===== config.mk =====
export PLATFORM = asap7
export DESIGN_NAME = vga_bounce_box_gen_flat
export DESIGN_NICKNAME = d
export VERILOG_FILES = /design/src/rtl/vga_bounce_box_gen_if.sv /design/src/rtl/vga_bounce_box_gen.sv /design/src/flat_wrapper.sv
export SDC_FILE = /design/constraint.sdc
export NUM_CORES = 1
export LEC_CHECK = 0
export BUFFER_PORTS_ARGS = -buffer_cell BUFx2_ASAP7_75t_R
export CORE_MARGIN = 0.75
export CORE_UTILIZATION = 50
export CORNER = TC
export DETAILED_ROUTE_END_ITERATION = 8
export GPL_TIMING_DRIVEN = 0
export PLACE_DENSITY = 0.71
export SYNTH_ARGS = -nofsm -noshare
export SYNTH_HDL_FRONTEND = slang
export SYNTH_SLANG_ARGS = --single-unit

===== constraint.sdc =====
# times in ps, capacitances in fF
create_clock -name clk -period 970 [get_ports clk]
set_input_delay 145.5 -clock clk [delete_from_list [all_inputs] [get_ports clk]]
set_output_delay 145.5 -clock clk [all_outputs]
set_load 5 [all_outputs]

===== src/rtl/vga_bounce_box_gen_if.sv =====
// Pixel-content link between the VGA timing logic and the bouncing-box generator.
// The timing side drives counters/enable/pause; the generator returns colour and status.
interface vga_bounce_box_gen_if;
  logic       pixel_en;
  logic [9:0] h_cnt;
  logic [9:0] v_cnt;
  logic       pause;
  logic       r;
  logic       g;
  logic       b;
  logic       frame_tick;
  logic [7:0] bounce_cnt;

  modport master (
    output pixel_en, h_cnt, v_cnt, pause,
    input  r, g, b, frame_tick, bounce_cnt
  );

  modport slave (
    input  pixel_en, h_cnt, v_cnt, pause,
    output r, g, b, frame_tick, bounce_cnt
  );
endinterface


===== src/rtl/vga_bounce_box_gen.sv =====
// Renders one square box bouncing inside the active area over a solid background.
// Position/colour update at the frame-end pixel, so every frame sees a single position.
module vga_bounce_box_gen #(
  parameter int         H_TOTAL     = 800,
  parameter int         V_TOTAL     = 525,
  parameter int         H_ACT_START = 144,
  parameter int         V_ACT_START = 35,
  parameter int         H_ACT       = 640,
  parameter int         V_ACT       = 480,
  parameter int         BOX_SIZE    = 32,
  parameter int         STEP        = 2,
  parameter logic [2:0] BG_COLOR    = 3'b001
) (
  input logic              clk,
  input logic              reset,
  vga_bounce_box_gen_if.slave vif
);

  localparam logic [10:0] H_START_L = 11'(H_ACT_START);
  localparam logic [10:0] H_END_L   = 11'(H_ACT_START + H_ACT);
  localparam logic [10:0] V_START_L = 11'(V_ACT_START);
  localparam logic [10:0] V_END_L   = 11'(V_ACT_START + V_ACT);
  localparam logic [9:0]  BOX_L     = 10'(BOX_SIZE);
  localparam logic [9:0]  STEP_L    = 10'(STEP);
  localparam logic [9:0]  H_LAST_L  = 10'(H_TOTAL - 1);
  localparam logic [9:0]  V_LAST_L  = 10'(V_TOTAL - 1);

  logic [2:0]       rgb_reg;
  logic             frame_tick_reg;
  logic [7:0]       bounce_cnt_reg;
  logic [2:0]       color_reg;
  logic [1:0][9:0]  pos_reg;      // [0] = x, [1] = y
  logic [1:0]       dir_neg_reg;  // 1 = moving toward 0
  logic [1:0][9:0]  pos_next;
  logic [1:0]       dir_next;
  logic [1:0]       bounce;
  logic [1:0][9:0]  coord;
  logic [1:0]       hit;

  logic       h_active;
  logic       v_active;
  logic       active;
  logic       frame_end;
  logic [2:0] pix_next;

  assign h_active  = ({1'b0, vif.h_cnt} >= H_START_L) && ({1'b0, vif.h_cnt} < H_END_L);
  assign v_active  = ({1'b0, vif.v_cnt} >= V_START_L) && ({1'b0, vif.v_cnt} < V_END_L);
  assign active    = h_active && v_active;
  assign coord     = {vif.v_cnt - 10'(V_ACT_START), vif.h_cnt - 10'(H_ACT_START)};
  assign frame_end = vif.pixel_en && (vif.h_cnt == H_LAST_L) && (vif.v_cnt == V_LAST_L);

  genvar gi;
  generate
    for (gi = 0; gi < 2; gi++) begin : gen_axis
      localparam logic [9:0] AX_MAX = (gi == 0) ? 10'(H_ACT - BOX_SIZE) : 10'(V_ACT - BOX_SIZE);
      logic at_high;
      logic at_low;

      // Compare before stepping so the position never overshoots MAX or wraps below 0.
      assign at_high       = (pos_reg[gi] + STEP_L) >= AX_MAX;
      assign at_low        = pos_reg[gi] <= STEP_L;
      assign bounce[gi]    = dir_neg_reg[gi] ? at_low : at_high;
      assign dir_next[gi]  = dir_neg_reg[gi] ^ bounce[gi];
      assign pos_next[gi]  = dir_neg_reg[gi] ? (at_low  ? 10'd0  : pos_reg[gi] - STEP_L)
                                             : (at_high ? AX_MAX : pos_reg[gi] + STEP_L);
      assign hit[gi]       = (coord[gi] >= pos_reg[gi]) && (coord[gi] < pos_reg[gi] + BOX_L);
    end
  endgenerate

  assign pix_next = !active   ? 3'b000 :
                    (&hit)    ? color_reg : BG_COLOR;

  function automatic logic [2:0] rotate_color(input logic [2:0] c);
    case (c)
      3'b100:  return 3'b010;
      3'b010:  return 3'b001;
      3'b001:  return 3'b110;
      3'b110:  return 3'b011;
      3'b011:  return 3'b101;
      3'b101:  return 3'b111;
      default: return 3'b100;
    endcase
  endfunction

  always_ff @(posedge clk) begin
    if (reset) begin
      rgb_reg        <= 3'b000;
      frame_tick_reg <= 1'b0;
      bounce_cnt_reg <= 8'd0;
      color_reg      <= 3'b100;
      pos_reg        <= '0;
      dir_neg_reg    <= 2'b00;
    end else begin
      frame_tick_reg <= frame_end;
      if (vif.pixel_en) begin
        rgb_reg <= pix_next;
      end
      if (frame_end && !vif.pause) begin
        pos_reg     <= pos_next;
        dir_neg_reg <= dir_next;
        // A corner hit counts as a single bounce event.
        if (|bounce) begin
          bounce_cnt_reg <= bounce_cnt_reg + 8'd1;
          color_reg      <= rotate_color(color_reg);
        end
      end
    end
  end

  assign vif.r          = rgb_reg[2];
  assign vif.g          = rgb_reg[1];
  assign vif.b          = rgb_reg[0];
  assign vif.frame_tick = frame_tick_reg;
  assign vif.bounce_cnt = bounce_cnt_reg;

endmodule


===== src/flat_wrapper.sv =====
// flat-port wrapper written by rule: the top's interface ports become plain ports
module vga_bounce_box_gen_flat 
#(
  parameter int         H_TOTAL     = 800,
  parameter int         V_TOTAL     = 525,
  parameter int         H_ACT_START = 144,
  parameter int         V_ACT_START = 35,
  parameter int         H_ACT       = 640,
  parameter int         V_ACT       = 480,
  parameter int         BOX_SIZE    = 32,
  parameter int         STEP        = 2,
  parameter logic [2:0] BG_COLOR    = 3'b001
)
  (clk, reset, vif_pixel_en, vif_h_cnt, vif_v_cnt, vif_pause, vif_r, vif_g, vif_b, vif_frame_tick, vif_bounce_cnt);
  vga_bounce_box_gen_if vif_i ();
  input logic clk;
  input logic reset;
  input wire logic [$bits(vif_i.pixel_en)-1:0] vif_pixel_en;
  input wire logic [$bits(vif_i.h_cnt)-1:0] vif_h_cnt;
  input wire logic [$bits(vif_i.v_cnt)-1:0] vif_v_cnt;
  input wire logic [$bits(vif_i.pause)-1:0] vif_pause;
  output wire logic [$bits(vif_i.r)-1:0] vif_r;
  output wire logic [$bits(vif_i.g)-1:0] vif_g;
  output wire logic [$bits(vif_i.b)-1:0] vif_b;
  output wire logic [$bits(vif_i.frame_tick)-1:0] vif_frame_tick;
  output wire logic [$bits(vif_i.bounce_cnt)-1:0] vif_bounce_cnt;
  assign vif_i.pixel_en = vif_pixel_en;
  assign vif_i.h_cnt = vif_h_cnt;
  assign vif_i.v_cnt = vif_v_cnt;
  assign vif_i.pause = vif_pause;
  assign vif_r = vif_i.r;
  assign vif_g = vif_i.g;
  assign vif_b = vif_i.b;
  assign vif_frame_tick = vif_i.frame_tick;
  assign vif_bounce_cnt = vif_i.bounce_cnt;
  vga_bounce_box_gen #(.H_TOTAL(H_TOTAL), .V_TOTAL(V_TOTAL), .H_ACT_START(H_ACT_START), .V_ACT_START(V_ACT_START), .H_ACT(H_ACT), .V_ACT(V_ACT), .BOX_SIZE(BOX_SIZE), .STEP(STEP), .BG_COLOR(BG_COLOR)) u_core (.clk(clk), .reset(reset), .vif(vif_i));
endmodule

==> impl_metrics.json, run 1 <==
{
  "drt_iter0_drc": 93,
  "p_leak_nw": 54.9,
  "clk_latency_ps": 53,
  "vias": 4063,
  "drt_wl_total_um": 988,
  "layout_setup_ws_ps": 503,
  "p_int_w": 0.0000642,
  "io-pin-count": 36,
  "grt_remaining_overflow": 0,
  "initial_utilization": 0.516,
  "dieWidth_um": 11.5,
  "dp_hpwl_um": 783,
  "fin_nets": 510,
  "fin_tns_setup_ps": 0,
  "hold_path_end": "u_core.vif.bounce_cnt[6]",
  "fmax_mhz": 2140,
  "crit_chain": "BUFx2, OR4x1, OR2x2, OR4x1, OR2x2, AO21x1, BUFx6f, OR3x2, OR4x1, XNOR2x1, AND2x4",
  "synth_seq_cells": 35,
  "gp_congestion": 0.574,
  "synth_ff_type": "DFFHQNx1",
  "tightest_slew_ps": 74.0,
  "cts_tree": "built",
  "insertedDiodeCount": 0,
  "cp_slowest_cell": "OR3x2",
  "dr_wl_m4_um": 50,
  "end_kind": "register",
  "grt_max_degree": 12,
  "port_buffers": 32,
  "cts_resized": 0,
  "via_per_inst": 7.27,
  "core_area_um2": 97.1,
  "r2r_slack_ps": 526,
  "postPlaceCellArea_um2": 54.5,
  "largest_register_ffs": 18,
  "ir_drop_mv": 0.659,
  "r2r_end": "u_core.vif.bounce_cnt[5]",
  "htree_levels": 2,
  "status": "complete, no violations",
  "dr_wl_m3_um": 521,
  "switchingPower_w": 0.0000251,
  "cts_setup_buffers": 0,
  "syn_area_um2": 50.1,
  "drv_slew": 0,
  "grt.total_usage": 0.0921,
  "clockBufferDepth": 2,
  "rsz0062_at_grt": "no",
  "arrival_ps": 507,
  "rows": 36,
  "hold_class": "register to register",
  "setup_viol": 0,
  "start_kind": "input pin",
  "finalHoldViolations": 0,
  "min_path_cells": 2,
  "root_buffer": "BUFx2",
  "first_global_vias": 3807,
  "syn_avg_cell_area_um2": 0.112,
  "postLayoutCellArea_um2": 55.3,
  "ys_warn_count": 1,
  "ant_nets": 0,
  "async_flop_share": 0,
  "syn-num-nets": 471,
  "p_per_area_nw_per_um2": 1620,
  "dp.cells": 551,
  "cts_sinks": 35,
  "numCtsBuffers": 5,
  "relSlewSlack": 0.769,
  "route.layer.m2.wl_um": 386,
  "drc_errors": 0,
  "die_area_um2": 132,
  "cts_hold_buf": 0,
  "min_period_over_period": 0.481,
  "synthToLayoutAreaGrowth_pct": 10.4,
  "worstPathRequired_ps": 1011,
  "fin_cells": 559,
  "p_clk_frac": 0.298,
  "path_max_fanout": 9,
  "worstSetupPathType": "input pin to register",
  "grt_pass1_wl_mm": 1.65,
  "p_total_w": 0.0000894,
  "min-delay-start": "u_core.vif.bounce_cnt[6]",
  "combPwrFrac": 0.223,
  "netlist-cell-type-count": 39,
  "dp_slack_ps": 447,
  "min_period_ps": 467,
  "cp_top_family": "simple AND/OR/NAND/NOR gates",
  "seq_power_share": 0.479,
  "ff2ff_path_depth": 11,
  "die-height_um": 11.5,
  "skew_ps": 4.36,
  "seq_area_frac_synth": 0.204,
  "critPathMostFrequentCell": "OR4x1",
  "drv_cap": 0,
  "clkTransAtPathRegs_ps": 34,
  "layout-drive-gt1-share": 0.359,
  "critPathMaxStageDelay_ps": 47,
  "syn_inst": 447,
  "cp.buffers_inverters": 2,
  "firstDrtPassIters": 4,
  "drt-wirelength-per-cell_um": 1.77,
  "switching_share": 0.281,
  "timing.rr.start": "u_core.pos_reg[13]"
}
-- per-stage QoR --
| stage | utilization | hold slack (ps) |
|---|---|---|
| floorplan | - | 67.0 |
| global placement | 0.561 | 69.0 |
| detailed placement | 0.561 | 70.0 |
| CTS | 0.569 | 68.7 |
| global route | 0.569 | 73.4 |
| finish | 0.569 | 68.5 |
-- worst register-to-register path, stage by stage (launching register included) --
cell and delay, ps:
DFFHQNx1 58, BUFx2 35, AND4x1 39, AND5x1 52, NOR2x1 36, AO21x1 35, AO21x1 25, BUFx6f 22
OR3x2 48, OR4x1 47, XNOR2x1 16, AND2x4 21
-- placed cells by master (no fill, tap or decap), types with 5 or more instances in the layout --
| cell | netlist | routed |
|---|---|---|
| BUFx2 | 24 | 61 |
| INVx1 | 54 | 54 |
| AO21x1 | 43 | 43 |
| DFFHQNx1 | 35 | 35 |
| AND2x2 | 27 | 27 |
| AND3x1 | 27 | 27 |
| NAND2x1 | 26 | 26 |
| OR3x1 | 24 | 24 |
| XNOR2x2 | 20 | 20 |
| NOR2x1 | 19 | 19 |
| OA21x2 | 16 | 16 |
| OR4x1 | 15 | 15 |
| OR2x2 | 14 | 14 |
| OAI21x1 | 12 | 12 |
| OA211x2 | 11 | 11 |
| AO221x1 | 9 | 9 |
| AOI21x1 | 8 | 8 |
| AO22x1 | 8 | 8 |
| AO32x1 | 7 | 7 |
| AND4x1 | 5 | 5 |
-- worst max path at each step --
stage / startpoint / to / slack [ps] / cells after the start
final: vif_v_cnt[7] / u_core.vif.bounce_cnt[5] / 503 / 11
after CTS: vif_v_cnt[7] / u_core.vif.bounce_cnt[5] / 504 / 11
after detailed placement: vif_v_cnt[7] / u_core.vif.bounce_cnt[5] / 447 / 11
after floorplan: vif_v_cnt[6] / u_core.vif.bounce_cnt[5] / 477 / 11
after global placement: vif_v_cnt[7] / u_core.vif.bounce_cnt[5] / 450 / 11
after global routing: vif_v_cnt[7] / u_core.vif.bounce_cnt[5] / 496 / 11
-- power groups by stage --
stage               Clock [W]  Combinational [W]  Sequential [W]
finish              0.0000267          0.0000199       0.0000428
global route        0.0000284          0.0000209       0.0000428
CTS                 0.0000273          0.0000199       0.0000428
detailed placement          0          0.0000199       0.0000447
global placement            0          0.0000196       0.0000447
floorplan                   0          0.0000156       0.0000447
-- cell type report --
| class | count | area, um2 |
|---|---|---|
| sequential | 35 | 10.2 |
| fill | 602 | 41.8 |
| clock buffer | 7 | 0.685 |
| tap | 72 | 2.10 |
| multi-input combinational | 329 | 35.2 |
| inverter | 54 | 2.36 |
| timing repair buffer | 32 | 2.33 |
| buffer | 29 | 2.30 |
| clock inverter | 1 | 0.0729 |
-- cells in the mapped netlist (2+ instances only) --
cell      number  share of area
BUFx3          3         0.0052
XOR2x2         4          0.013
AOI211x1       3          0.010
XNOR2x1        4          0.014
OR4x1         15          0.031
AND4x1         5          0.010
NAND2x1       26          0.045
BUFx2         24          0.035
OAI22x1        2         0.0058
AND3x1        27          0.047
INVx1         54          0.047
AO22x1         8          0.021
OR2x2         14          0.024
AO221x1        9          0.026
OA21x2        16          0.033
AO21x1        43          0.075
OR3x1         24          0.042
OA211x2       11          0.026
AOI22x1        4          0.012
MAJx2          4          0.010
AND2x2        27          0.047
OA22x2         2         0.0058
DFFHQNx1      35           0.20
XNOR2x2       20          0.064
BUFx6f         2         0.0058
AOI21x1        8          0.019
AO33x2         3         0.0087
AND5x1         3         0.0070
OR5x1          2         0.0047
AO32x1         7          0.016
NOR2x1        19          0.033
OAI21x1       12          0.028
-- kinds of logic after synthesis --
group / after synthesis / synth area share
adders and majority gates: 4 / 0.0105
xor gates and xnor gates: 28 / 0.0909
and+or+nand+nor: 166 / 0.303
buffers and inverters: 83 / 0.0932
AOI/OAI and AO/OA: 131 / 0.298
DFF: 35 / 0.204
-- layer usage --
metal / vias up / global-route usage / share of wire
M5: 2 / 0.0211 / 0.028
M6: 2 / 0 / 0
M2: 2186 / 0.200 / 0.39
M7: - / 0 / 0.0020
M1: 1648 / - / -
M3: 179 / 0.206 / 0.53
M4: 46 / 0.0147 / 0.051
Note: power is estimated with default switching activity, not from simulation.
==> run 2, diff against run 1 <==
- PLACE_DENSITY: 0.71 -> 0.73
- clock period: 970 -> 400 ps (I/O delays scaled with it)
==> impl_metrics.json, run 2 (same netlist as run 1, synthesis figures left out) <==
{
  "finalHoldViolations": 0,
  "final_common_cell": "BUFx2",
  "fin_nets": 523,
  "ff2ff_path_depth": 9,
  "seq_power_share": 0.475,
  "switchingPower_w": 0.0000622,
  "grt_remaining_overflow": 0,
  "synthToLayoutAreaGrowth_pct": 14.4,
  "skew_ps": 6.18,
  "grt.total_usage": 0.0952,
  "hold_class": "input pin to register",
  "dp.cells": 551,
  "min_period_ps": 390,
  "drv_slew": 0,
  "die-height_um": 11.5,
  "relSlewSlack": 0.765,
  "core_area_um2": 97.1,
  "port_buffers": 32,
  "first_global_vias": 4003,
  "min_period_over_period": 0.974,
  "r2r_end": "u_core.vif.bounce_cnt[5]",
  "worstPathRequired_ps": 442,
  "p_int_w": 0.000156,
  "path_max_fanout": 7,
  "clockBufferDepth": 2,
  "io-pin-count": 36,
  "min_path_cells": 3,
  "fin_tns_setup_ps": 0,
  "fin_cells": 572,
  "rows": 36,
  "p_per_area_nw_per_um2": 3810,
  "rsz0062_at_grt": "no",
  "layout-drive-gt1-share": 0.382,
  "hold_path_end": "u_core.dir_neg_reg[1]",
  "dieWidth_um": 11.5,
  "timing.rr.start": "u_core.pos_reg[4]",
  "combPwrFrac": 0.223,
  "cts_sinks": 35,
  "worstSetupPathType": "register to register",
  "whs_ps": 31.8,
  "end_kind": "register",
  "r2r_slack_ps": 10,
  "numCtsBuffers": 5,
  "insertedDiodeCount": 0,
  "cts_tree": "built",
  "layout_common_cells": "55 x BUFx2, 54 x INVx1, 43 x AO21x1",
  "drc_errors": 0,
  "vias": 4184,
  "drt-wirelength-per-cell_um": 1.79,
  "drt_wl_total_mm": 1.03,
  "tightest_slew_ps": 75.2,
  "die_area_um2": 132,
  "fmax_mhz": 2570,
  "grt_max_degree": 12,
  "root_buffer": "BUFx2",
  "drt_iter0_drc": 104,
  "grt_pass1_wl_mm": 1.70,
  "switching_share": 0.285,
  "initial_utilization": 0.516,
  "start_kind": "register",
  "min-delay-start": "reset",
  "ant_nets": 0,
  "dp_hpwl_um": 778,
  "htree_levels": 2,
  "largest_register_ffs": 18,
  "drv_cap": 0,
  "clk_latency_ps": 54,
  "setup_viol": 0,
  "clkTransAtPathRegs_ps": 37,
  "ir_drop_mv": 1.26,
  "p_leak_nw": 59.9,
  "gp_congestion": 0.576,
  "p_clk_frac": 0.302,
  "status": "complete, no violations",
  "via_per_inst": 7.31,
  "firstDrtPassIters": 4,
  "arrival_ps": 432
}
==> run 2: cell type report <==
type                            instances  area (um2)
Sequential cell                        35        10.2
Timing Repair Buffer                   46        3.62
Fill cell                             605        39.8
Inverter                               54        2.36
Tap cell                               72        2.10
Clock inverter                          1      0.0729
Buffer                                 28        2.77
Clock buffer                            7       0.685
Multi-Input combinational cell        329        35.4
==> run 2: critical path, stage by stage, from the launching register on <==
cell      delay [ps]
DFFHQNx1          81
OR4x1             49
AO21x1            23
AO221x1           41
AO21x1            28
AO21x1            27
OR3x2             46
OR4x1             45
XNOR2x1           16
AND2x4            20
==> run 2: metal layers <==
layer | routed length (um) | GRT usage | part of all wire
M6 | 0 | 0 | 0
M4 | 63 | 0.0147 | 0.061
M2 | 390 | 0.208 | 0.38
M3 | 535 | 0.209 | 0.52
M7 | 0 | 0 | 0
M5 | 36 | 0.0257 | 0.035
==> run 2: what timing repair did <==
action | in CTS | in global routing
gates resized for setup | 16 | 0
setup buffers | 14 | 0
pin swaps | 9 | 5
endpoints found under the setup margin | 5 | 4
hold buffers | 0 | 0
==> run 2: worst max path at each step <==
stage | startpoint | to | slack (ps) | cells past startpoint
2_1_floorplan | vif_v_cnt[6] | u_core.vif.bounce_cnt[5] | -2 | 11
3_3_place_gp | vif_v_cnt[7] | u_core.vif.bounce_cnt[5] | -34 | 11
3_5_place_dp | vif_v_cnt[7] | u_core.vif.bounce_cnt[5] | -36 | 11
4_1_cts | u_core.pos_reg[15] | u_core.vif.bounce_cnt[5] | -0.6 | 10
5_1_grt | u_core.pos_reg[14] | u_core.vif.bounce_cnt[5] | 1 | 10
6_report | u_core.pos_reg[4] | u_core.vif.bounce_cnt[5] | 10 | 9
==> run 2: per-stage QoR <==
stage / power, W / worst slack, ps / utilization / area, um2
2_1_floorplan: 0.000147 / -2.16 / - / 50.2
6_report: 0.000218 / 10.4 / 0.590 / 57.3
3_3_place_gp: 0.000156 / -34.2 / 0.562 / 54.6
5_1_grt: 0.000225 / 1.29 / 0.590 / 57.3
3_5_place_dp: 0.000157 / -36.3 / 0.562 / 54.6
4_1_cts: 0.000219 / -0.560 / 0.591 / 57.4
==> run 2: power by group through the flow <==
stage / clock network, W / registers (W) / logic (W)
2_1_floorplan: 0 / 0.000108 / 0.0000382
3_3_place_gp: 0 / 0.000108 / 0.0000478
3_5_place_dp: 0 / 0.000108 / 0.0000485
4_1_cts: 0.0000666 / 0.000104 / 0.0000486
5_1_grt: 0.0000699 / 0.000104 / 0.0000512
6_report: 0.0000659 / 0.000104 / 0.0000486
==> run 3, diff against run 2 <==
- ABC_AREA: default -> 1
==> impl_metrics.json, run 3 <==
{
  "status": "complete, no violations",
  "dp_slack_ps": 12.1,
  "clockBufferDepth": 2,
  "synth_area_leaders": "DFFHQNx1 17%, XOR2x2 10%, NOR2x1 10%",
  "rows": 40,
  "insertedDiodeCount": 0,
  "ys_warn_count": 1,
  "first_global_vias": 4070,
  "final_common_cell": "INVx1",
  "layout_setup_ws_ps": 15.3,
  "drc_errors": 0,
  "end_kind": "register",
  "layout_common_cells": "74 x INVx1, 68 x NOR2x1, 67 x NAND2x1",
  "worstSetupPathType": "register to register",
  "hold_class": "input pin to register",
  "grt_max_degree": 11,
  "via_per_inst": 6.57,
  "min_path_cells": 3,
  "layout-drive-gt1-share": 0.288,
  "ir_drop_mv": 2.28,
  "syn_avg_cell_area_um2": 0.112,
  "setup_viol": 0,
  "worstPathRequired_ps": 441,
  "rsz0062_at_grt": "no",
  "synth_seq_cells": 35,
  "finalHoldViolations": 0,
  "drt_iter0_drc": 102,
  "yosysMostFrequentCell": "INVx1",
  "multiInputGateArea_um2": 43.6,
  "path_max_fanout": 10,
  "drt-wirelength-per-cell_um": 1.64,
  "syn_area_um2": 59.7,
  "netlist-cell-type-count": 41,
  "port_buffers": 32,
  "seqCellArea_um2": 10.2,
  "fin_tns_setup_ps": 0,
  "fin_nets": 595,
  "p_leak_nw": 62.0,
  "clkTransAtPathRegs_ps": 20,
  "htree_levels": 2,
  "synthToLayoutAreaGrowth_pct": 8.84,
  "start_kind": "register",
  "cts_sinks": 35,
  "ant_nets": 0,
  "min_period_ps": 385,
  "arrival_ps": 426,
  "yosysTopAreaCellShare": 0.171,
  "synthTopCellsByCount": "74 x INVx1, 68 x NOR2x1, 67 x NAND2x1",
  "cts_tree": "built",
  "yosysTopAreaCell": "DFFHQNx1",
  "syn-num-nets": 556,
  "synth_ff_type": "DFFHQNx1",
  "cts_hold_buf": 0,
  "clk_latency_ps": 56,
  "die_area_um2": 155,
  "ff2ff_path_depth": 13,
  "grt.total_usage": 0.0879,
  "die-height_um": 12.4,
  "fill_cells": 670,
  "largest_register_ffs": 18,
  "numCtsBuffers": 5,
  "io-pin-count": 36,
  "grt_pass1_wl_mm": 1.79,
  "fmax_mhz": 2600,
  "syn_inst": 532,
  "grt_remaining_overflow": 0,
  "async_flop_share": 0,
  "dp_hpwl_um": 900,
  "vias": 4270,
  "core_area_um2": 118,
  "root_buffer": "BUFx4",
  "min_period_over_period": 0.962,
  "dieWidth_um": 12.4,
  "tightest_slew_ps": 88.9,
  "drv_cap": 0,
  "drv_slew": 0,
  "drt_wl_total_mm": 1.07,
  "gp_congestion": 0.548,
  "p_per_area_nw_per_um2": 3350,
  "skew_ps": 4.61,
  "initial_utilization": 0.507,
  "firstDrtPassIters": 4,
  "relSlewSlack": 0.722,
  "seq_area_frac_synth": 0.171
}
-- run 3: changes by cell type after synthesis, sizes merged, moves of 21 or more --
| cell | change |
|---|---|
| AO21 | -21 |
| AOI21 | +29 |
| INV | +27 |
| NAND2 | +46 |
| NOR2 | +53 |
| OAI21 | +24 |
| XNOR2 | -24 |
| XOR2 | +37 |
-- run 3: metal layers --
layer,vias to the layer above,routed length [um],track usage
M7,-,0,0
M6,0,0,0
M5,0,12,0.0150
M4,13,61,0.0155
M3,145,551,0.189
M2,2311,439,0.204
M1,1801,-,-
-- run 3: worst paths after layout --
kind	from	end	slack, ps
setup reg to reg	u_core.pos_reg[2]	u_core.color_reg[0]	15
setup / recovery	u_core.pos_reg[2]	u_core.color_reg[0]	15
hold reg to reg	u_core.rgb_reg[2]	u_core.rgb_reg[2]	68
hold / removal	reset	u_core.pos_reg[2]	40
-- run 3: cells by family after synthesis --
family,after synthesis,share of synthesized area
buf+inv,102,0.0989
flops,35,0.171
simple gates,220,0.365
fa+ha+maj,2,0.00439
compound gates,132,0.250
xor+xnor,41,0.111
-- run 3: area by class of cell --
type | instances | share of cell area
sequential | 35 | 0.157
buffer | 21 | 0.0334
inverter | 81 | 0.0574
clock buffer | 6 | 0.00897
timing repair buffer | 32 | 0.0359
multi-input combinational | 395 | 0.671
tap | 80 | 0.0359
-- run 3: report_power, final --
group	leakage [nW]	internal (W)	switching, W	total [W]
combinational	53.6	0.0000217	0.0000345	0.0000562
clock	0.665	0.0000252	0.0000330	0.0000582
sequential	7.75	0.000103	0.0000000519	0.000103
-- run 3: critical path, cell delays in order (launching register included) --
cell	delay, ps
DFFHQNx2	80
NOR2x2	26
AND3x4	35
AND2x2	24
XOR2x2	28
OR3x1	34
NAND2x2	18
NAND2x2	16
NAND2x2	19
AOI21x1	14
BUFx6f	27
INVx6	16
NAND2x1	11
AOI21x1	13
-- run 3: what timing repair did --
item                                    4_1_cts  5_1_grt
endpoints found under the setup margin        0        8
setup buffers                                 0        0
gates resized for setup                       0        2
-- run 3: stage by stage --
stage | utilization | hold slack [ps] | cell area (um2) | power, W | cells
2_1_floorplan | - | 68.6 | 59.7 | 0.000153 | 532
3_3_place_gp | 0.547 | 67.3 | 64.4 | 0.000163 | 644
3_5_place_dp | 0.547 | 68.1 | 64.4 | 0.000164 | 644
4_1_cts | 0.552 | 42.0 | 65.0 | 0.000218 | 650
5_1_grt | 0.552 | 39.8 | 65.0 | 0.000224 | 650
6_report | 0.552 | 40.0 | 65.0 | 0.000218 | 650
